`config.mk`:
```
export PLATFORM = asap7
export DESIGN_NAME = jk_excite_gen_flat
export DESIGN_NICKNAME = d
export VERILOG_FILES = /design/src/rtl/jk_excite_gen_pkg.sv /design/src/rtl/jk_excite_gen_if.sv /design/src/rtl/jk_excite_gen_excite.sv /design/src/rtl/jk_excite_gen.sv /design/src/flat_wrapper.sv
export SDC_FILE = /design/constraint.sdc
export NUM_CORES = 1
export LEC_CHECK = 0
export BUFFER_PORTS_ARGS = -buffer_cell BUFx2_ASAP7_75t_R
export CAP_MARGIN = 20
export CORE_ASPECT_RATIO = 1.2
export CORE_MARGIN = 2
export CORE_UTILIZATION = 45
export CORNER = BC
export DETAILED_ROUTE_END_ITERATION = 16
export PLACE_DENSITY_LB_ADDON = 0.1
export REMOVE_ABC_BUFFERS = 1
export SLEW_MARGIN = 20
export SYNTH_ARGS = -nofsm -noshare
export SYNTH_HDL_FRONTEND = slang
export SYNTH_SLANG_ARGS = --single-unit
```
`constraint.sdc`:
```
# times in ps, capacitances in fF
create_clock -name clk -period 265 [get_ports clk]
set_input_delay 0 -clock clk [delete_from_list [all_inputs] [get_ports clk]]
set_output_delay 0 -clock clk [all_outputs]
set_load 0.5 [all_outputs]
```
`src/rtl/jk_excite_gen_pkg.sv`:
```
// Shared encodings for the JK excitation generator: request modes and FSM states.
package jk_pkg;
  typedef enum logic [1:0] {
    JK_LOAD  = 2'b00,
    JK_UP    = 2'b01,
    JK_DOWN  = 2'b10,
    JK_CLEAR = 2'b11
  } jk_mode_e;

  typedef enum logic [1:0] {
    S_IDLE  = 2'b00,
    S_ISSUE = 2'b01,
    S_RUN   = 2'b10,
    S_FIN   = 2'b11
  } jk_state_e;
endpackage

```
`src/rtl/jk_excite_gen_if.sv`:
```
// Request side, JK-bank side and status signals of jk_excite_gen.
interface jk_excite_gen_if #(
  parameter int WIDTH = 8,
  parameter int CNT_W = 16
);
  logic             req_valid;
  logic             req_ready;
  logic [1:0]       req_mode;
  logic [WIDTH-1:0] req_data;
  logic [WIDTH-1:0] J;
  logic [WIDTH-1:0] K;
  logic             jk_valid;
  logic             jk_ready;
  logic [WIDTH-1:0] q_shadow;
  logic             busy;
  logic             done;
  logic [CNT_W-1:0] cmd_count;

  modport master (
    output req_valid, req_mode, req_data, jk_ready,
    input  req_ready, J, K, jk_valid, q_shadow, busy, done, cmd_count
  );

  modport slave (
    input  req_valid, req_mode, req_data, jk_ready,
    output req_ready, J, K, jk_valid, q_shadow, busy, done, cmd_count
  );
endinterface

```
`src/rtl/jk_excite_gen_excite.sv`:
```
// Per-bit JK excitation: (current, next) -> (J, K); TOGGLE_PREF picks set/reset or toggle.
module jk_excite #(
  parameter int WIDTH       = 8,
  parameter int TOGGLE_PREF = 0
) (
  input  logic [WIDTH-1:0] cur_i,
  input  logic [WIDTH-1:0] nxt_i,
  output logic [WIDTH-1:0] j_o,
  output logic [WIDTH-1:0] k_o
);
  for (genvar i = 0; i < WIDTH; i++) begin : g_bit
    if (TOGGLE_PREF != 0) begin : g_tog
      assign j_o[i] = cur_i[i] ^ nxt_i[i];
      assign k_o[i] = cur_i[i] ^ nxt_i[i];
    end else begin : g_sr
      assign j_o[i] = ~cur_i[i] & nxt_i[i];
      assign k_o[i] = cur_i[i] & ~nxt_i[i];
    end
  end
endmodule

```
`src/rtl/jk_excite_gen.sv`:
```
// Command-side JK excitation generator: shadows the bank state and issues one J/K word per handshake.
module jk_excite_gen
  import jk_pkg::*;
#(
  parameter int WIDTH       = 8,
  parameter int TOGGLE_PREF = 0,
  parameter int CNT_W       = 16
) (
  input  logic           clk,
  input  logic           rst,
  jk_excite_gen_if.slave bus
);
  localparam logic [WIDTH-1:0] ONE   = WIDTH'(1);
  localparam logic [CNT_W-1:0] C_ONE = CNT_W'(1);

  jk_state_e        state_q, state_d;
  logic             dn_q, dn_d;
  logic [WIDTH-1:0] tgt_q, tgt_d;
  logic [WIDTH-1:0] rem_q, rem_d;
  logic [WIDTH-1:0] shadow_q, shadow_d;
  logic [CNT_W-1:0] cnt_q, cnt_d;

  logic             jk_vld, xfer;
  logic [WIDTH-1:0] nxt, j_raw, k_raw;

  assign jk_vld = (state_q == S_ISSUE) || (state_q == S_RUN);
  assign xfer   = jk_vld & bus.jk_ready;
  // Count steps derive the next word from the shadow, so it stays stable while stalled.
  assign nxt    = (state_q == S_RUN) ? (dn_q ? shadow_q - ONE : shadow_q + ONE) : tgt_q;

  jk_excite #(.WIDTH(WIDTH), .TOGGLE_PREF(TOGGLE_PREF)) u_exc (
    .cur_i(shadow_q),
    .nxt_i(nxt),
    .j_o  (j_raw),
    .k_o  (k_raw)
  );

  always_comb begin
    state_d  = state_q;
    dn_d     = dn_q;
    tgt_d    = tgt_q;
    rem_d    = rem_q;
    shadow_d = shadow_q;
    cnt_d    = cnt_q;
    if (xfer && cnt_q != '1) cnt_d = cnt_q + C_ONE;
    case (state_q)
      S_IDLE: begin
        if (bus.req_valid) begin
          dn_d  = (jk_mode_e'(bus.req_mode) == JK_DOWN);
          rem_d = bus.req_data;
          case (jk_mode_e'(bus.req_mode))
            JK_LOAD: begin
              tgt_d   = bus.req_data;
              state_d = S_ISSUE;
            end
            JK_CLEAR: begin
              tgt_d   = '0;
              state_d = S_ISSUE;
            end
            JK_UP, JK_DOWN: state_d = (bus.req_data == '0) ? S_FIN : S_RUN;
          endcase
        end
      end
      S_ISSUE: begin
        if (xfer) begin
          shadow_d = nxt;
          state_d  = S_FIN;
        end
      end
      S_RUN: begin
        if (xfer) begin
          shadow_d = nxt;
          rem_d    = rem_q - ONE;
          if (rem_q == ONE) state_d = S_FIN;
        end
      end
      S_FIN:   state_d = S_IDLE;
      default: state_d = S_IDLE;
    endcase
  end

  always_ff @(posedge clk) begin
    if (rst) begin
      state_q  <= S_IDLE;
      dn_q     <= 1'b0;
      tgt_q    <= '0;
      rem_q    <= '0;
      shadow_q <= '0;
      cnt_q    <= '0;
    end else begin
      state_q  <= state_d;
      dn_q     <= dn_d;
      tgt_q    <= tgt_d;
      rem_q    <= rem_d;
      shadow_q <= shadow_d;
      cnt_q    <= cnt_d;
    end
  end

  assign bus.req_ready = (state_q == S_IDLE);
  assign bus.jk_valid  = jk_vld;
  assign bus.J         = jk_vld ? j_raw : '0;
  assign bus.K         = jk_vld ? k_raw : '0;
  assign bus.q_shadow  = shadow_q;
  assign bus.busy      = (state_q != S_IDLE);
  assign bus.done      = (state_q == S_FIN);
  assign bus.cmd_count = cnt_q;
endmodule

```
`src/flat_wrapper.sv`:
```
// flat-port wrapper written by rule: the top's interface ports become plain ports
module jk_excite_gen_flat import jk_pkg::*;
#(
  parameter int WIDTH       = 8,
  parameter int TOGGLE_PREF = 0,
  parameter int CNT_W       = 16
)
  (clk, rst, bus_req_valid, bus_req_mode, bus_req_data, bus_jk_ready, bus_req_ready, bus_J, bus_K, bus_jk_valid, bus_q_shadow, bus_busy, bus_done, bus_cmd_count);
  jk_excite_gen_if #(.WIDTH(WIDTH), .CNT_W(CNT_W)) bus_i ();
  input  logic clk;
  input  logic rst;
  input wire logic [$bits(bus_i.req_valid)-1:0] bus_req_valid;
  input wire logic [$bits(bus_i.req_mode)-1:0] bus_req_mode;
  input wire logic [$bits(bus_i.req_data)-1:0] bus_req_data;
  input wire logic [$bits(bus_i.jk_ready)-1:0] bus_jk_ready;
  output wire logic [$bits(bus_i.req_ready)-1:0] bus_req_ready;
  output wire logic [$bits(bus_i.J)-1:0] bus_J;
  output wire logic [$bits(bus_i.K)-1:0] bus_K;
  output wire logic [$bits(bus_i.jk_valid)-1:0] bus_jk_valid;
  output wire logic [$bits(bus_i.q_shadow)-1:0] bus_q_shadow;
  output wire logic [$bits(bus_i.busy)-1:0] bus_busy;
  output wire logic [$bits(bus_i.done)-1:0] bus_done;
  output wire logic [$bits(bus_i.cmd_count)-1:0] bus_cmd_count;
  assign bus_i.req_valid = bus_req_valid;
  assign bus_i.req_mode = bus_req_mode;
  assign bus_i.req_data = bus_req_data;
  assign bus_i.jk_ready = bus_jk_ready;
  assign bus_req_ready = bus_i.req_ready;
  assign bus_J = bus_i.J;
  assign bus_K = bus_i.K;
  assign bus_jk_valid = bus_i.jk_valid;
  assign bus_q_shadow = bus_i.q_shadow;
  assign bus_busy = bus_i.busy;
  assign bus_done = bus_i.done;
  assign bus_cmd_count = bus_i.cmd_count;
  jk_excite_gen #(.WIDTH(WIDTH), .TOGGLE_PREF(TOGGLE_PREF), .CNT_W(CNT_W)) u_core (.clk(clk), .rst(rst), .bus(bus_i));
endmodule
```
`asap7_excerpts/config.mk`:
```
# Some lines of asap7/config.mk
# A value set with ?= is a default, which the design's own settings replace.
export DONT_USE_CELLS          = *x1p*_ASAP7* *xp*_ASAP7*
export DONT_USE_CELLS          += SDF* ICG*
export MIN_ROUTING_LAYER       ?= M2
export MIN_CLK_ROUTING_LAYER   ?= M4
export MAX_ROUTING_LAYER       ?= M7
```
`asap7_excerpts/tech.lef`:
```
# Some lines of asap7/lef/asap7_tech_1x_201209.lef
LAYER M1
  TYPE ROUTING ;
  DIRECTION VERTICAL ;
  PITCH 0.036 ;
  WIDTH 0.018 ;
END M1
LAYER M2
  TYPE ROUTING ;
  DIRECTION HORIZONTAL ;
  WIDTH 0.018 ;
  PITCH 0.045 0.036 ;
END M2
LAYER M3
  TYPE ROUTING ;
  DIRECTION VERTICAL ;
  PITCH 0.036 ;
  WIDTH 0.018 ;
END M3
LAYER M4
  TYPE ROUTING ;
  DIRECTION HORIZONTAL ;
  PITCH 0.048 ;
  WIDTH 0.024 ;
END M4
LAYER M5
  TYPE ROUTING ;
  DIRECTION VERTICAL ;
  PITCH 0.048 ;
  WIDTH 0.024 ;
END M5
LAYER M6
  TYPE ROUTING ;
  DIRECTION HORIZONTAL ;
  PITCH 0.064 ;
  WIDTH 0.032 ;
END M6
LAYER M7
  TYPE ROUTING ;
  DIRECTION VERTICAL ;
  PITCH 0.064 ;
  WIDTH 0.032 ;
  TYPE ROUTING ;
  DIRECTION VERTICAL ;
END M7
# Some lines of asap7/lef/asap7sc7p5t_28_R_1x_220121a.lef
SITE asap7sc7p5t
  CLASS CORE ;
  SIZE 0.054 BY 0.270 ;
END asap7sc7p5t
```
`asap7_excerpts/setRC.tcl`:
```
# Some lines of asap7/setRC.tcl
# kohm/um and fF/um, for estimates until the routed wires are extracted.
set_layer_rc -layer M2 -resistance 4.62311E-02 -capacitance 1.84542E-01
set_layer_rc -layer M3 -resistance 3.63251E-02 -capacitance 1.53955E-01
set_layer_rc -layer M4 -resistance 2.03083E-02 -capacitance 1.89434E-01
set_layer_rc -layer M5 -resistance 1.93005E-02 -capacitance 1.71593E-01
set_layer_rc -layer M6 -resistance 1.18619E-02 -capacitance 1.76146E-01
set_layer_rc -layer M7 -resistance 1.25311E-02 -capacitance 1.47030E-01
set_wire_rc -signal -resistance 3.23151E-02 -capacitance 1.73323E-01
set_wire_rc -clock -resistance 5.13971E-02 -capacitance 1.44549E-01
```
`asap7_excerpts/cells.lib`:
```
/* An excerpt, not the whole library; the values are those that the flow read. Cells: for some kinds
   of gate, the type with the most total area after synthesis (run 1). It also covers part of the
   worst setup path after layout (run 1). Some of that path's arcs have their delay table, with only
   the index points near the path's slews and loads. Where several tables fit an arc's edges, the
   slowest sets its delay; tables that set no delay on this path are left out. Units and nominal
   conditions, the same in each file, are given once. Other cells, attributes and tables are
   omitted. */
/* asap7/lib/NLDM/asap7sc7p5t_AO_RVT_FF_nldm_211120.lib.gz */
library (asap7sc7p5t_AO_RVT_FF_nldm_211120) {
  delay_model : table_lookup;
  capacitive_load_unit (1,ff);
  leakage_power_unit : "1pW";
  time_unit : "1ps";
  voltage_unit : "1V";
  nom_temperature : 0;
  nom_voltage : 0.77;
  operating_conditions (PVT_0P77V_0C) {
    process : 1;
    temperature : 0;
    voltage : 0.77;
  }
  lu_table_template (delay_template_7x7_x1) {
    variable_1 : input_net_transition;
    variable_2 : total_output_net_capacitance;
  }
  cell (AO21x1_ASAP7_75t_R) {
    area : 0.08748;
    leakage_power () {
      value : 82.0151;
    }
    pin (Y) {
      direction : output;
      function : "(A1 * A2) + (B)";
      timing () {
        related_pin : "B";
        timing_sense : positive_unate;
        timing_type : combinational;
        when : "(!A1 * A2)";
        cell_fall (delay_template_7x7_x1) {
          index_1 ("5, 10, 20");
          index_2 ("2.88, 5.76");
          values ( \
            "20.9613, 27.8794", \
            "22.0666, 28.9953", \
            "24.1997, 31.1317" \
          );
        }
      }
    }
    pin (A1) {
      direction : input;
      capacitance : 0.620008;
    }
    pin (A2) {
      direction : input;
      capacitance : 0.634173;
    }
    pin (B) {
      direction : input;
      capacitance : 0.634463;
    }
  }
}
/* asap7/lib/NLDM/asap7sc7p5t_INVBUF_RVT_FF_nldm_220122.lib.gz */
library (asap7sc7p5t_INVBUF_RVT_FF_nldm_211120) {
  lu_table_template (delay_template_7x7_x1) {
    variable_1 : input_net_transition;
    variable_2 : total_output_net_capacitance;
  }
  cell (INVx1_ASAP7_75t_R) {
    area : 0.04374;
    leakage_power () {
      value : 32.6162;
    }
    pin (Y) {
      direction : output;
      function : "!A";
    }
    pin (A) {
      direction : input;
      capacitance : 0.683716;
    }
  }
  cell (INVx2_ASAP7_75t_R) {
    area : 0.05832;
    pin (Y) {
      direction : output;
      function : "!A";
      timing () {
        related_pin : "A";
        timing_sense : negative_unate;
        timing_type : combinational;
        cell_fall (delay_template_7x7_x1) {
          index_1 ("20, 40");
          index_2 ("5.76, 11.52");
          values ( \
            "14.151, 21.0103", \
            "18.3764, 26.9845" \
          );
        }
      }
    }
    pin (A) {
      direction : input;
      capacitance : 1.32045;
    }
  }
}
/* asap7/lib/NLDM/asap7sc7p5t_SIMPLE_RVT_FF_nldm_211120.lib.gz */
library (asap7sc7p5t_SIMPLE_RVT_FF_nldm_250407) {
  lu_table_template (delay_template_7x7) {
    variable_1 : input_net_transition;
    variable_2 : total_output_net_capacitance;
  }
  cell (AND3x1_ASAP7_75t_R) {
    area : 0.08748;
    cell_leakage_power : 64.4823;
    leakage_power () {
      value : 64.4823;
    }
    pin (Y) {
      direction : output;
      function : "(A * B * C)";
    }
    pin (A) {
      direction : input;
      capacitance : 0.653322;
    }
    pin (B) {
      direction : input;
      capacitance : 0.612447;
    }
    pin (C) {
      direction : input;
      capacitance : 0.645417;
    }
  }
  cell (FAx1_ASAP7_75t_R) {
    area : 0.20412;
    pin (CON) {
      direction : output;
      function : "(!A * !B) + (!A * !CI) + (!B * !CI)";
      timing () {
        related_pin : "A";
        timing_sense : negative_unate;
        timing_type : combinational;
        when : "(B * !CI)";
        cell_rise (delay_template_7x7) {
          index_1 ("10, 20, 40");
          index_2 ("2.88, 5.76");
          values ( \
            "26.6919, 41.5799", \
            "29.188, 44.1122", \
            "33.9715, 48.9465" \
          );
        }
      }
    }
    pin (SN) {
      direction : output;
      function : "(A * B * !CI) + (A * !B * CI) + (!A * B * CI) + (!A * !B * !CI)";
    }
    pin (A) {
      direction : input;
      capacitance : 2.04328;
    }
    pin (B) {
      direction : input;
      capacitance : 2.24198;
    }
    pin (CI) {
      direction : input;
      capacitance : 1.65129;
    }
  }
  cell (XNOR2x2_ASAP7_75t_R) {
    area : 0.16038;
    pin (Y) {
      direction : output;
      function : "(A * B) + (!A * !B)";
      timing () {
        related_pin : "B";
        timing_sense : negative_unate;
        timing_type : combinational;
        when : "!A";
        cell_fall (delay_template_7x7) {
          index_1 ("5, 10, 20");
          index_2 ("1.44, 2.88");
          values ( \
            "24.56, 27.1547", \
            "25.7601, 28.3497", \
            "27.6704, 30.2613" \
          );
        }
      }
    }
    pin (A) {
      direction : input;
      capacitance : 1.08224;
    }
    pin (B) {
      direction : input;
      capacitance : 1.01434;
    }
  }
}
/* asap7/lib/NLDM/asap7sc7p5t_SEQ_RVT_FF_nldm_220123.lib */
library (asap7sc7p5t_SEQ_RVT_FF_nldm_220123) {
  lu_table_template (delay_template_7x7) {
    variable_1 : input_net_transition;
    variable_2 : total_output_net_capacitance;
  }
  cell (DFFHQNx1_ASAP7_75t_R) {
    area : 0.2916;
    leakage_power () {
      value : 150.698;
    }
    pin (QN) {
      direction : output;
      function : "IQN";
      timing () {
        related_pin : "CLK";
        timing_sense : non_unate;
        timing_type : rising_edge;
        cell_rise (delay_template_7x7) {
          index_1 ("10, 20, 40");
          index_2 ("1.44, 2.88");
          values ( \
            "38.6193, 44.0722", \
            "41.225, 46.6707", \
            "44.9369, 50.3807" \
          );
        }
      }
    }
    pin (CLK) {
      direction : input;
      capacitance : 0.52201;
    }
    pin (D) {
      direction : input;
      capacitance : 0.62135;
    }
    ff (IQN,IQNN) {
      clocked_on : "CLK";
      next_state : "!D";
    }
  }
}
```
Use of the excerpt's cells after synthesis (run 1)
Cells by type: DFFHQNx1 (count 43, area of all instances 12.539 sq um); AO21x1 (count 31, area of all instances 2.712 sq um); AND3x1 (count 24, area of all instances 2.100 sq um); INVx1 (count 48, area of all instances 2.100 sq um); XNOR2x2 (count 7, area of all instances 1.123 sq um); FAx1 (count 1, area of all instances 0.204 sq um); other types (30) (count 208, area of all instances 21.418 sq um); total (count 362, area of all instances 42.195 sq um).

Cell delays on the worst setup path of the routed design (run 1)
Loads are pin plus wire capacitance. Wire resistance can move a delay away from a plain table lookup.

Kind: register to output. Launch clock arrival: 41.3 ps.

Arcs: DFFHQNx1 (timing arc CLK->QN, edges rise->rise, input wire delay 0.0 ps, input transition 30.3 ps, load 2.06 fF, cell delay 45.4 ps); INVx2 (timing arc A->Y, edges rise->fall, input wire delay 0.1 ps, input transition 21.2 ps, load 7.04 fF, cell delay 15.5 ps); FAx1 (timing arc A->CON, edges fall->rise, input wire delay 1.0 ps, input transition 22.6 ps, load 3.22 fF, cell delay 31.5 ps); XNOR2x2 (timing arc B->Y, edges rise->rise, input wire delay 0.2 ps, input transition 51.8 ps, load 1.06 fF, cell delay 28.9 ps); XNOR2x2 (timing arc B->Y, edges rise->fall, input wire delay 0.1 ps, input transition 8.7 ps, load 0.63 fF, cell delay 24.0 ps); AND2x2 (timing arc B->Y, edges fall->fall, input wire delay 0.0 ps, input transition 7.6 ps, load 0.73 fF, cell delay 13.7 ps); AO21x1 (timing arc B->Y, edges fall->fall, input wire delay 0.1 ps, input transition 6.2 ps, load 3.29 fF, cell delay 22.0 ps); AND3x1 (timing arc C->Y, edges fall->fall, input wire delay 0.1 ps, input transition 20.4 ps, load 0.63 fF, cell delay 15.8 ps); BUFx2 (timing arc A->Y, edges fall->fall, input wire delay 0.0 ps, input transition 6.2 ps, load 0.71 fF, cell delay 12.6 ps).

Arrival time: 252.4 ps. Data required time: 265.0 ps. Setup slack: 12.6 ps.

==> implementation parameters, run 1 <==
Parameter                              Value

Route
  Post-detailed-route count of antenna-violating nets    0
  Residual DRC count    0
  Detailed Route WL    997 um
  First-pass detailed-route iteration total    3
  Via-per-instance ratio    6.77
  Drt initial violations    73
  Via Count    3465
  Mean routed wirelength per cell    1.95 um

Cells and area
  Fraction of final layout cells with drive strength greater than 1    0.376
  Area grow syn2layout    19.1%
  Fin nets    450
  Fill cell count    567
  Non-Filler Instances    512
  Post-layout instance area    50.2 um^2
  Antenna diode count    0

Critical path
  Flop2flop setup slack    38 ps
  Sort of element at the start of the critical path    flop
  Setup Crit Path Kind    flop to primary output
  Count of cells along the worst register-to-register path    5
  Critical path data required time    265 ps
  Arrival time at the worst endpoint    252 ps
  Critical Path Fanout Max    8
  Sort of element at the end of the critical path    primary output

Power and ir drop
  Logic gate share of total power    0.373
  Net load switching power    245 uW
  Internal portion of total power    448 uW
  Reported leakage power    31.9 nW
  Part of the power in registers    0.416
  Pwr Density    13800 nW/um^2
  Largest voltage drop on the vdd net    0.00364 V
  Sw Share    0.354
  Tot Pwr    694 uW
  Fraction of power consumed by the clock network    0.212

Synth
  Part of the Yosys area used for sequential elements    0.297
  Post-synthesis simple-gate area fraction    0.310
  Number of distinct library cells after synthesis    36
  Avg Cell Area, Syn    0.117 um^2
  Cell taking the most area after synthesis    DFFHQNx1_ASAP7_75t_R
  Main combinational cell family by area after synthesis    simple AND/OR/NAND/NOR gates
  Fraction of the mapped netlist area in adder cells    0.00484
  Fraction of post-synthesis cell area in the top cell type by area    0.297
  Post-synthesis sequential element count    43
  Post-Synthesis Cell Area    42.2 um^2
  Syn. warnings    1
  Compound-gate portion of the synthesized area    0.263
  Xor and xnor area share after synthesis    0.0342
  Synth top area cells    DFFHQNx1_ASAP7_75t_R 30%, AO21x1_ASAP7_75t_R 6.4%, AND3x1_ASAP7_75t_R 5.0%, INVx1_ASAP7_75t_R 5.0%, NOR2x1_ASAP7_75t_R 4.8%
  Number of cells produced by synthesis    362

STA
  Achievable Freq    3960 MHz
  Max-slew violation count    0
  Final setup violation count    0
  Transition time of the tightest slew-check pin    137 ps
  Share of the clock period used by the worst path after layout    0.953
  Setup repair after global routing missed its margin    no
  Final min period    252 ps
  TNS Setup    0 ps
  Clock skew    3.90 ps
  Number of endpoints with negative hold slack in the final report    0
  Max_slew headroom    0.571

Clocking
  TritonCTS clock tree    done
  TritonCTS buffer count    5
  Clock slew at the register clock pins of the worst setup and hold paths    32 ps
  CTS H-tree depth    2
  Clk sink count    43
  Max clock buf depth    2
  Clock latency on the worst-skew pair    43 ps
  Clock Root Buffer    BUFx2_ASAP7_75t_R

Global route
  Final global-route overflow total    0
  Wire length of the first global-routing pass    1560 um
  Largest net degree at the start of global routing    27
  All-layer global routing usage    0.0631
  Via count of the first global-routing pass    3137

Floorplanning
  Vertical die dimension    14.6 um
  Starting utilization of the core area    0.470
  Die area    188 um^2
  Std-Cell Rows    38
  Horizontal extent of the die    12.8 um
  Total I/O pin count    58
  Core box area    89.8 um^2

Run status
  Outcome    finished clean

Placed design
  Placed standard-cell area    47.4 um^2
  DPL Wire Length    748 um
  Cell count after placement    479
  IO buf count    57
  Weighted congestion at the end of routability-driven global placement    0.564

Min path
  Worst min-delay path category    input pin to flop
  Worst hold path cell count    6

Job
  Reported max-cap violation count    0
[critical path: stages, from the launching register on]
cell and delay, ps:
DFFHQNx1_ASAP7_75t_R 45, INVx2_ASAP7_75t_R 16, FAx1_ASAP7_75t_R 32, XNOR2x2_ASAP7_75t_R 29, XNOR2x2_ASAP7_75t_R 24, AND2x2_ASAP7_75t_R 14
AO21x1_ASAP7_75t_R 22, AND3x1_ASAP7_75t_R 16, BUFx2_ASAP7_75t_R 13
[cells in the final DEF (no fill, tap or decap), types with 2 or more instances in the layout]
cell type / Yosys / layout
AND2x2_ASAP7_75t_R: 14 / 13
AND3x1_ASAP7_75t_R: 24 / 24
AND4x1_ASAP7_75t_R: 14 / 14
AND5x1_ASAP7_75t_R: 6 / 6
AO21x1_ASAP7_75t_R: 31 / 31
AO31x2_ASAP7_75t_R: 3 / 3
AO32x1_ASAP7_75t_R: 5 / 5
AOI211x1_ASAP7_75t_R: 5 / 5
AOI21x1_ASAP7_75t_R: 9 / 9
BUFx2_ASAP7_75t_R: 21 / 82
BUFx3_ASAP7_75t_R: 1 / 12
DFFHQNx1_ASAP7_75t_R: 43 / 43
INVx1_ASAP7_75t_R: 48 / 45
INVx2_ASAP7_75t_R: 0 / 3
NAND2x1_ASAP7_75t_R: 19 / 18
NOR2x1_ASAP7_75t_R: 23 / 23
OA211x2_ASAP7_75t_R: 10 / 10
OA21x2_ASAP7_75t_R: 16 / 16
OAI21x1_ASAP7_75t_R: 13 / 13
OR2x2_ASAP7_75t_R: 4 / 4
OR3x1_ASAP7_75t_R: 20 / 20
OR4x1_ASAP7_75t_R: 9 / 9
OR4x2_ASAP7_75t_R: 2 / 2
OR5x1_ASAP7_75t_R: 2 / 2
XNOR2x2_ASAP7_75t_R: 7 / 7
XOR2x2_ASAP7_75t_R: 2 / 2
[cell usage after synthesis (all sizes together)]
master  instances
AND2           14
AND3           25
AND4           14
AND5            6
AO21           31
AO22            1
AO221           1
AO31            3
AO32            5
AOI21           9
AOI211          5
AOI221          1
BUF            23
DFFHQN         43
FA              1
INV            48
NAND2          19
NOR2           23
OA21           16
OA211          10
OA31            1
OAI21          13
OAI22           1
OR2             5
OR3            22
OR4            11
OR5             2
XNOR2           7
XOR2            2
[path summary, 6_finish.rpt]
kind,startpoint,endpoint
setup / recovery,u_core.dn_q$_SDFFE_PP0P_,bus_K[2]
hold / removal,bus_req_data[6],u_core.tgt_q[6]$_SDFFE_PP0P_
setup reg to reg,u_core.bus.cmd_count[0]$_SDFFE_PP0P_,u_core.bus.cmd_count[14]$_SDFFE_PP0P_
hold reg to reg,u_core.bus.cmd_count[3]$_SDFFE_PP0P_,u_core.bus.cmd_count[3]$_SDFFE_PP0P_
[power by group through the flow]
stage,Combinational (mW),Sequential (mW),Clock [mW]
2_1_floorplan,0.184,0.302,0
3_3_place_gp,0.245,0.298,0
3_5_place_dp,0.245,0.298,0
4_1_cts,0.255,0.288,0.150
5_1_grt,0.270,0.290,0.157
6_report,0.259,0.288,0.147
[layout make-up]
class | count | area (um^2) | area share
clock buffers | 6 | 0.598 | 0.0119
clock inverters | 2 | 0.175 | 0.00348
well taps | 76 | 2.22 | 0.0441
repair buffers | 89 | 6.66 | 0.133
multi-input cells | 248 | 25.9 | 0.516
flip-flops and latches | 43 | 12.5 | 0.250
inverters | 48 | 2.14 | 0.0427
[flip-flops by register name, indices dropped and copies added (netlist names)]
| name | count |
|---|---|
| u_core.bus.cmd_count | 16 |
| u_core.bus.q_shadow | 8 |
| u_core.rem_q | 8 |
| u_core.tgt_q | 8 |
| u_core.state_q | 2 |
| u_core.dn_q | 1 |
[stage by stage]
stage	hold WS, ps	util	setup slack [ps]
2_1_floorplan	-5.27	-	6.58
3_3_place_gp	31.1	0.528	41.5
3_5_place_dp	31.3	0.528	38.3
4_1_cts	0.864	0.555	0.364
5_1_grt	1.11	0.560	1.91
6_report	2.48	0.560	12.6
[per-layer routing]
| metal | global-route usage | routed length [um] | vias to the layer above |
|---|---|---|---|
| M7 | 0 | 0 | - |
| M2 | 0.133 | 394 | 1847 |
| M6 | 0 | 0 | 0 |
| M5 | 0.0156 | 24 | 0 |
| M3 | 0.131 | 485 | 172 |
| M4 | 0.0246 | 93 | 35 |
| M1 | - | - | 1411 |
[cells by family after synthesis]
family | count (synthesis)
DFF | 43
and+or+nand+nor | 141
AOI/OAI and AO/OA | 97
buffers and inverters | 71
xor gates and xnor gates | 9
adders and majority gates | 1
[timing repair]
| action | in CTS | in global routing |
|---|---|---|
| hold buffers | 20 | 0 |
| endpoints found under the hold margin | 26 | 0 |
| pin swaps | 1 | 1 |
| gates resized for setup | 1 | 4 |
| setup buffers | 2 | 3 |
| endpoints found under the setup margin | 2 | 8 |
Power figures use the tool's default switching activity.
==> run 2: changes to the inputs <==
--- a/config.mk
+++ b/config.mk
@@ -5,6 +5,7 @@
 export SDC_FILE = /design/constraint.sdc
 export NUM_CORES = 1
 export LEC_CHECK = 0
+export ABC_AREA = 1
 export BUFFER_PORTS_ARGS = -buffer_cell BUFx2_ASAP7_75t_R
 export CAP_MARGIN = 20
 export CORE_ASPECT_RATIO = 1.2
==> run 2 against run 1 <==
  * Synthesized cell count increased by 8.0%
  * Core utilization decreased by 0.30 points
  * Setup slack improved by 1.6 ps
  * Synthesized area increased by 8.6%
  * Largest power group is now combinational logic
  * Critical endpoint is now bus_K[4]
  * Die area increased by 6.1%
  * Clock skew decreased by 1.3 ps
==> implementation parameters, run 2 <==
Parameter                              Value

Floorplanning
  Starting utilization of the core area    0.465
  Die area    199 um^2
  Horizontal extent of the die    13.2 um
  Std-Cell Rows    40
  Vertical die dimension    15.1 um
  Total I/O pin count    58
  Core box area    98.6 um^2

Cells and area
  Fin nets    493
  Area taken by multi-input logic gates    29.3 um^2
  Fraction of the core area covered by cells at the end of the flow    0.557
  Fraction of final layout cells with drive strength greater than 1    0.378
  Antenna diode count    0
  Fill cell count    569
  Storage cell area    12.5 um^2
  Top library cells by usage in the layout, fill and taps aside    90 x BUFx2_ASAP7_75t_R, 62 x NAND2x1_ASAP7_75t_R, 46 x INVx1_ASAP7_75t_R, 43 x DFFHQNx1_ASAP7_75t_R, 36 x AOI21x1_ASAP7_75t_R
  Number of flip-flops under the largest register name    16
  Area grow syn2layout    19.8%
  Most frequent standard cell in the layout excluding fill and tap cells    BUFx2_ASAP7_75t_R

STA
  Hold Slack    1.37 ps
  Max_slew headroom    0.559
  Transition time of the tightest slew-check pin    141 ps
  Max-slew violation count    0
  Achievable Freq    3990 MHz
  Final min period    251 ps
  TNS Setup    0 ps
  Final setup violation count    0
  Number of endpoints with negative hold slack in the final report    0
  Clock skew    2.55 ps
  Post-route setup slack    14.2 ps
  Share of the clock period used by the worst path after layout    0.947
  Setup repair after global routing missed its margin    no

Route
  Wire length on M2    403 um
  Via Count    3385
  Post-detailed-route count of antenna-violating nets    0
  Routed wl M3    457 um
  Amount of wire on M4 after detailed routing    72 um
  Residual DRC count    0
  Drt initial violations    111
  Detailed Route WL    962 um
  Via-per-instance ratio    6.06
  First-pass detailed-route iteration total    2
  Mean routed wirelength per cell    1.72 um

Critical path
  Critical Path Fanout Max    11
  Arrival time at the worst endpoint    251 ps
  Endpoint of the worst-slack reg-to-reg timing path    u_core.bus.cmd_count[9]$_SDFFE_PP0P_
  Flop2flop setup slack    34 ps
  Count of cells along the worst register-to-register path    7
  Critical path data required time    265 ps
  Sort of element at the end of the critical path    primary output
  Startpoint of the worst-slack reg-to-reg timing path    u_core.bus.cmd_count[0]$_SDFFE_PP0P_
  Sort of element at the start of the critical path    flop
  Setup Crit Path Kind    flop to primary output

Clocking
  Max clock buf depth    2
  Clk sink count    43
  TritonCTS clock tree    done
  Clock Root Buffer    BUFx4_ASAP7_75t_R
  TritonCTS buffer count    5
  Clock slew at the register clock pins of the worst setup and hold paths    19 ps
  CTS H-tree depth    2
  Clock latency on the worst-skew pair    43 ps

Placed design
  IO buf count    57
  DPL Wire Length    754 um
  Weighted congestion at the end of routability-driven global placement    0.535
  Place WS    28.9 ps

Power and ir drop
  Tot Pwr    1.42 mW
  Pwr Density    25900 nW/um^2
  Largest voltage drop on the vdd net    0.00830 V
  Reported leakage power    35.3 nW

Synth
  Synth top area cells    DFFHQNx1_ASAP7_75t_R 27%, NAND2x1_ASAP7_75t_R 12%, AOI21x1_ASAP7_75t_R 9.2%, XOR2x2_ASAP7_75t_R 7.7%, NOR2x1_ASAP7_75t_R 6.3%
  Part of the Yosys area used for sequential elements    0.274
  Number of cells produced by synthesis    391
  Fraction of post-synthesis cell area in the top cell type by area    0.274
  Post-synthesis sequential element count    43
  Top cells by instance count after synthesis    62 x NAND2x1_ASAP7_75t_R, 48 x INVx1_ASAP7_75t_R, 43 x DFFHQNx1_ASAP7_75t_R, 36 x AOI21x1_ASAP7_75t_R, 33 x NOR2x1_ASAP7_75t_R
  Count leader, synth    NAND2x1_ASAP7_75t_R
  Number of distinct library cells after synthesis    29
  Avg Cell Area, Syn    0.117 um^2
  Syn. warnings    1
  Cell taking the most area after synthesis    DFFHQNx1_ASAP7_75t_R
  Async S/R FF share, synth    0
  Flip-flop cell with the highest count after synthesis    DFFHQNx1_ASAP7_75t_R
  Post-Synthesis Cell Area    45.8 um^2

Job
  Reported max-cap violation count    0

Global route
  All-layer global routing usage    0.0594
  Wire length of the first global-routing pass    1580 um
  Final global-route overflow total    0
  Largest net degree at the start of global routing    24
  Via count of the first global-routing pass    3249

Min path
  Worst min-delay path category    input pin to flop
  Worst hold path cell count    3
  Hold Crit Endpoint    u_core.rem_q[7]$_SDFFE_PP0P_
  HP Start    rst

Run status
  Outcome    finished clean
run 2: cell types whose count changed in the layout (fill, tap and decap cells not counted), moves of 6 or more:
cell / change
BUFx2_ASAP7_75t_R: +8
NAND2x1_ASAP7_75t_R: +44
AND5x1_ASAP7_75t_R: -6
OA211x2_ASAP7_75t_R: -6
AOI21x1_ASAP7_75t_R: +27
XOR2x2_ASAP7_75t_R: +20
OR3x1_ASAP7_75t_R: -18
NOR2x1_ASAP7_75t_R: +10
OA21x2_ASAP7_75t_R: +11
AND4x1_ASAP7_75t_R: -11
AND3x1_ASAP7_75t_R: -6
run 2: power by group:
part	total (mW)	leakage [nW]	switching (mW)	internal (mW)
sequential	0.397	7.02	0.0616	0.336
clock	0.210	1.11	0.0844	0.126
combinational	0.812	27.2	0.440	0.371
run 2: kinds of logic after synthesis:
kind of cell	share of synthesized area
flip-flops	0.274
adder cells (fa/ha/maj)	0.00445
buffers and inverters	0.0869
XOR/XNOR	0.0875
AO/OA/AOI/OAI	0.253
AND/OR/NAND/NOR	0.295
run 2: area by class of cell:
| cell class | instances | share of cell area |
|---|---|---|
| Sequential cell | 43 | 0.228 |
| Timing Repair Buffer | 96 | 0.129 |
| Tap cell | 80 | 0.0425 |
| Multi-Input combinational cell | 281 | 0.534 |
| Clock buffer | 8 | 0.0228 |
| Inverter | 51 | 0.0428 |
run 2: critical path, cell delays in order, from the launching register on:
cell                  delay [ps]
DFFHQNx1_ASAP7_75t_R          53
INVx1_ASAP7_75t_R             25
AND2x2_ASAP7_75t_R            32
BUFx3_ASAP7_75t_R             30
NOR2x1_ASAP7_75t_R            13
AOI21x1_ASAP7_75t_R           18
AND3x1_ASAP7_75t_R            21
BUFx2_ASAP7_75t_R             13
run 2: how the worst max path moves through the flow:
stage / startpoint / end
global route: u_core.state_q[1]$_SDFFE_PP0P_ / bus_K[4]
CTS: u_core.state_q[1]$_SDFFE_PP0P_ / bus_J[2]
finish: u_core.state_q[1]$_SDFFE_PP0P_ / bus_K[4]
detailed placement: u_core.bus.cmd_count[0]$_SDFFE_PP0P_ / u_core.bus.cmd_count[3]$_SDFFE_PP0P_
floorplan: u_core.state_q[1]$_SDFFE_PP0P_ / u_core.bus.q_shadow[1]$_SDFFE_PP0P_
global placement: u_core.bus.cmd_count[0]$_SDFFE_PP0P_ / u_core.bus.cmd_count[2]$_SDFFE_PP0P_
run 2: metal layers:
layer | vias up | share of wire | global-route usage
M4 | 31 | 0.075 | 0.0161
M7 | - | 0 | 0
M2 | 1751 | 0.42 | 0.137
M3 | 169 | 0.48 | 0.118
M6 | 0 | 0 | 0
M1 | 1434 | - | -
M5 | 0 | 0.029 | 0.0164
run 2: stage by stage:
| step | std cells | instance area [um^2] |
|---|---|---|
| detailed placement | 518 | 51.2 |
| CTS | 558 | 54.8 |
| global placement | 518 | 51.2 |
| global route | 559 | 54.9 |
| finish | 559 | 54.9 |
| floorplan | 375 | 44.2 |
run 2: what timing repair did:
item                                    4_1_cts  5_1_grt
endpoints found under the hold margin        37        0
gates resized for setup                       0        2
endpoints found under the setup margin        0        7
setup buffers                                 0        1
hold buffers                                 32        0
==> run 3: changes to the inputs <==
--- a/config.mk
+++ b/config.mk
@@ -12,6 +12,7 @@
 export CORE_MARGIN = 2
 export CORE_UTILIZATION = 45
 export CORNER = BC
+export CTS_BUF_LIST = BUFx8_ASAP7_75t_R
 export DETAILED_ROUTE_END_ITERATION = 16
 export PLACE_DENSITY_LB_ADDON = 0.1
 export REMOVE_ABC_BUFFERS = 1
==> run 3 against run 2 <==
  * Total power decreased by 3.5%
  * Largest power group unchanged
  * Register-to-register slack barely moved
  * Routed wire length fell by 2.1%
==> implementation parameters, run 3 (synthesis results as in run 2) <==
Parameter                              Value

STA
  Max-slew violation count    0
  Clock skew    2.14 ps
  Achievable Freq    4010 MHz
  Share of the clock period used by the worst path after layout    0.940
  Final setup violation count    0
  Final min period    249 ps
  TNS Setup    0 ps
  Number of endpoints with negative hold slack in the final report    0
  Hold Slack    0.420 ps
  Setup repair after global routing missed its margin    no
  Transition time of the tightest slew-check pin    141 ps
  Max_slew headroom    0.560

Cells and area
  Fin nets    473
  Area grow syn2layout    16.1%
  Most frequent standard cell in the layout excluding fill and tap cells    BUFx2_ASAP7_75t_R
  Top library cells by usage in the layout, fill and taps aside    70 x BUFx2_ASAP7_75t_R, 62 x NAND2x1_ASAP7_75t_R, 48 x INVx1_ASAP7_75t_R, 43 x DFFHQNx1_ASAP7_75t_R, 36 x AOI21x1_ASAP7_75t_R
  Fill cell count    574
  Fraction of final layout cells with drive strength greater than 1    0.346
  Antenna diode count    0
  Non-Filler Instances    539
  Number of flip-flops under the largest register name    16

Power and ir drop
  Largest voltage drop on the vdd net    0.00789 V
  Sw Share    0.426
  Logic gate share of total power    0.579
  Pwr Density    25700 nW/um^2
  Part of the power in registers    0.292
  Fraction of power consumed by the clock network    0.129
  Net load switching power    584 uW
  Internal portion of total power    786 uW
  Reported leakage power    33.8 nW

Route
  Via Count    3294
  Wire length on M2    406 um
  Residual DRC count    0
  First-pass detailed-route iteration total    3
  Via-per-instance ratio    6.11
  Mean routed wirelength per cell    1.75 um
  Drt initial violations    113
  Detailed Route WL    942 um
  Post-detailed-route count of antenna-violating nets    0
  Amount of wire on M4 after detailed routing    65 um
  Routed wl M3    441 um

Critical path
  Arrival time at the worst endpoint    249 ps
  Critical Path Fanout Max    5
  Library cell contributing the largest single delay on the critical path    DFFHQNx1_ASAP7_75t_R
  CP Cell Sequence    INVx1 > FAx1 > AOI21x1 > NAND2x1 > NAND2x1 > XOR2x2 > AOI21x1 > AND3x1 > BUFx2
  Critical path data required time    265 ps
  Sort of element at the start of the critical path    flop
  Flop2flop setup slack    35 ps
  Setup Crit Path Kind    flop to primary output
  Startpoint of the worst-slack reg-to-reg timing path    u_core.bus.cmd_count[0]$_SDFFE_PP0P_
  Family with the most delay on the worst path    flip-flops
  CP peak stage delay    47 ps
  Count of buffering cells on the critical path with inverters included    2
  Count of cells along the worst register-to-register path    7
  Sort of element at the end of the critical path    primary output
  Endpoint of the worst-slack reg-to-reg timing path    u_core.bus.cmd_count[3]$_SDFFE_PP0P_

Floorplanning
  Die area    199 um^2
  Horizontal extent of the die    13.2 um
  Core box area    98.6 um^2
  Std-Cell Rows    40
  Vertical die dimension    15.1 um
  Starting utilization of the core area    0.465
  Total I/O pin count    58

Placed design
  DPL Wire Length    754 um
  Cell count after placement    518
  IO buf count    57
  Weighted congestion at the end of routability-driven global placement    0.535

Clocking
  Clock latency on the worst-skew pair    38 ps
  TritonCTS buffer count    5
  Clock slew at the register clock pins of the worst setup and hold paths    13 ps
  Max clock buf depth    2
  TritonCTS clock tree    done
  Clk sink count    43
  Count of buffers added by post-CTS timing repair for setup    0
  CTS H-tree depth    2
  Clock Root Buffer    BUFx8_ASAP7_75t_R

Min path
  Worst hold path cell count    4
  HP Start    bus_req_data[3]
  Hold Crit Endpoint    u_core.tgt_q[3]$_SDFFE_PP0P_
  Worst min-delay path category    input pin to flop

Global route
  Wire length of the first global-routing pass    1540 um
  Final global-route overflow total    0
  Largest net degree at the start of global routing    24
  All-layer global routing usage    0.0580
  Via count of the first global-routing pass    3154

Job
  Reported max-cap violation count    0

Run status
  Outcome    finished clean
run 3: cell types whose count changed in the layout (fill, tap and decap cells not counted), sizes merged:
cell	previous run	this run
BUF	104	81
INV	51	54
run 3: what timing repair did:
item	in CTS	in global routing
hold buffers	13	0
resized for setup	0	1
hold endpoints to repair	21	0
endpoints found under the setup margin	0	1
run 3: area by class of cell:
type	count	area, um^2	share of cell area
clock buffer	5	0.875	0.0164
clock inverter	3	0.190	0.00356
inverter	51	2.33	0.0438
multi-input combinational	281	29.3	0.551
sequential	43	12.5	0.236
tap	80	2.33	0.0438
timing repair buffer	76	5.63	0.106
run 3: worst max path at each step:
stage	start	cells after the start	slack [ps]	end
after detailed placement	u_core.bus.cmd_count[0]$_SDFFE_PP0P_	7	29	u_core.bus.cmd_count[3]$_SDFFE_PP0P_
after CTS	u_core.state_q[1]$_SDFFE_PP0P_	7	11	bus_J[2]
after global placement	u_core.bus.cmd_count[0]$_SDFFE_PP0P_	7	36	u_core.bus.cmd_count[2]$_SDFFE_PP0P_
after global routing	u_core.bus.q_shadow[0]$_SDFFE_PP0P_	9	3	bus_K[4]
final	u_core.bus.q_shadow[0]$_SDFFE_PP0P_	9	16	bus_K[4]
after floorplan	u_core.state_q[1]$_SDFFE_PP0P_	7	25	u_core.bus.q_shadow[1]$_SDFFE_PP0P_
run 3: layer usage:
layer | vias to the layer above | track usage | share of wire
M7 | - | 0 | 0
M6 | 0 | 0 | 0
M5 | 0 | 0.0156 | 0.030
M4 | 31 | 0.0169 | 0.069
M3 | 156 | 0.115 | 0.47
M2 | 1713 | 0.134 | 0.43
M1 | 1394 | - | -
run 3: stage by stage:
| stage | utilization | setup WS [ps] | instance area, um^2 | power [mW] |
|---|---|---|---|---|
| floorplan | - | 25.5 | 44.2 | 1.04 |
| global placement | 0.519 | 36.0 | 51.2 | 1.20 |
| detailed placement | 0.519 | 28.9 | 51.2 | 1.20 |
| CTS | 0.540 | 10.6 | 53.2 | 1.38 |
| global route | 0.540 | 2.90 | 53.2 | 1.43 |
| finish | 0.540 | 15.8 | 53.2 | 1.37 |
run 3: power by group through the flow:
| stage | combinational (mW) | clock, mW | sequential, mW |
|---|---|---|---|
| finish | 0.792 | 0.177 | 0.400 |
| CTS | 0.800 | 0.182 | 0.401 |
| floorplan | 0.634 | 0 | 0.406 |
| detailed placement | 0.794 | 0 | 0.409 |
| global placement | 0.793 | 0 | 0.408 |
| global route | 0.839 | 0.187 | 0.405 |
run 3: worst register-to-register path: stages (launching register included):
cell                  delay [ps]
DFFHQNx1_ASAP7_75t_R          49
NOR2x1_ASAP7_75t_R            26
NAND3x1_ASAP7_75t_R           25
NOR3x1_ASAP7_75t_R            28
NAND2x1_ASAP7_75t_R           16
OAI21x1_ASAP7_75t_R           45
NAND2x1_ASAP7_75t_R           28
AOI21x1_ASAP7_75t_R           11
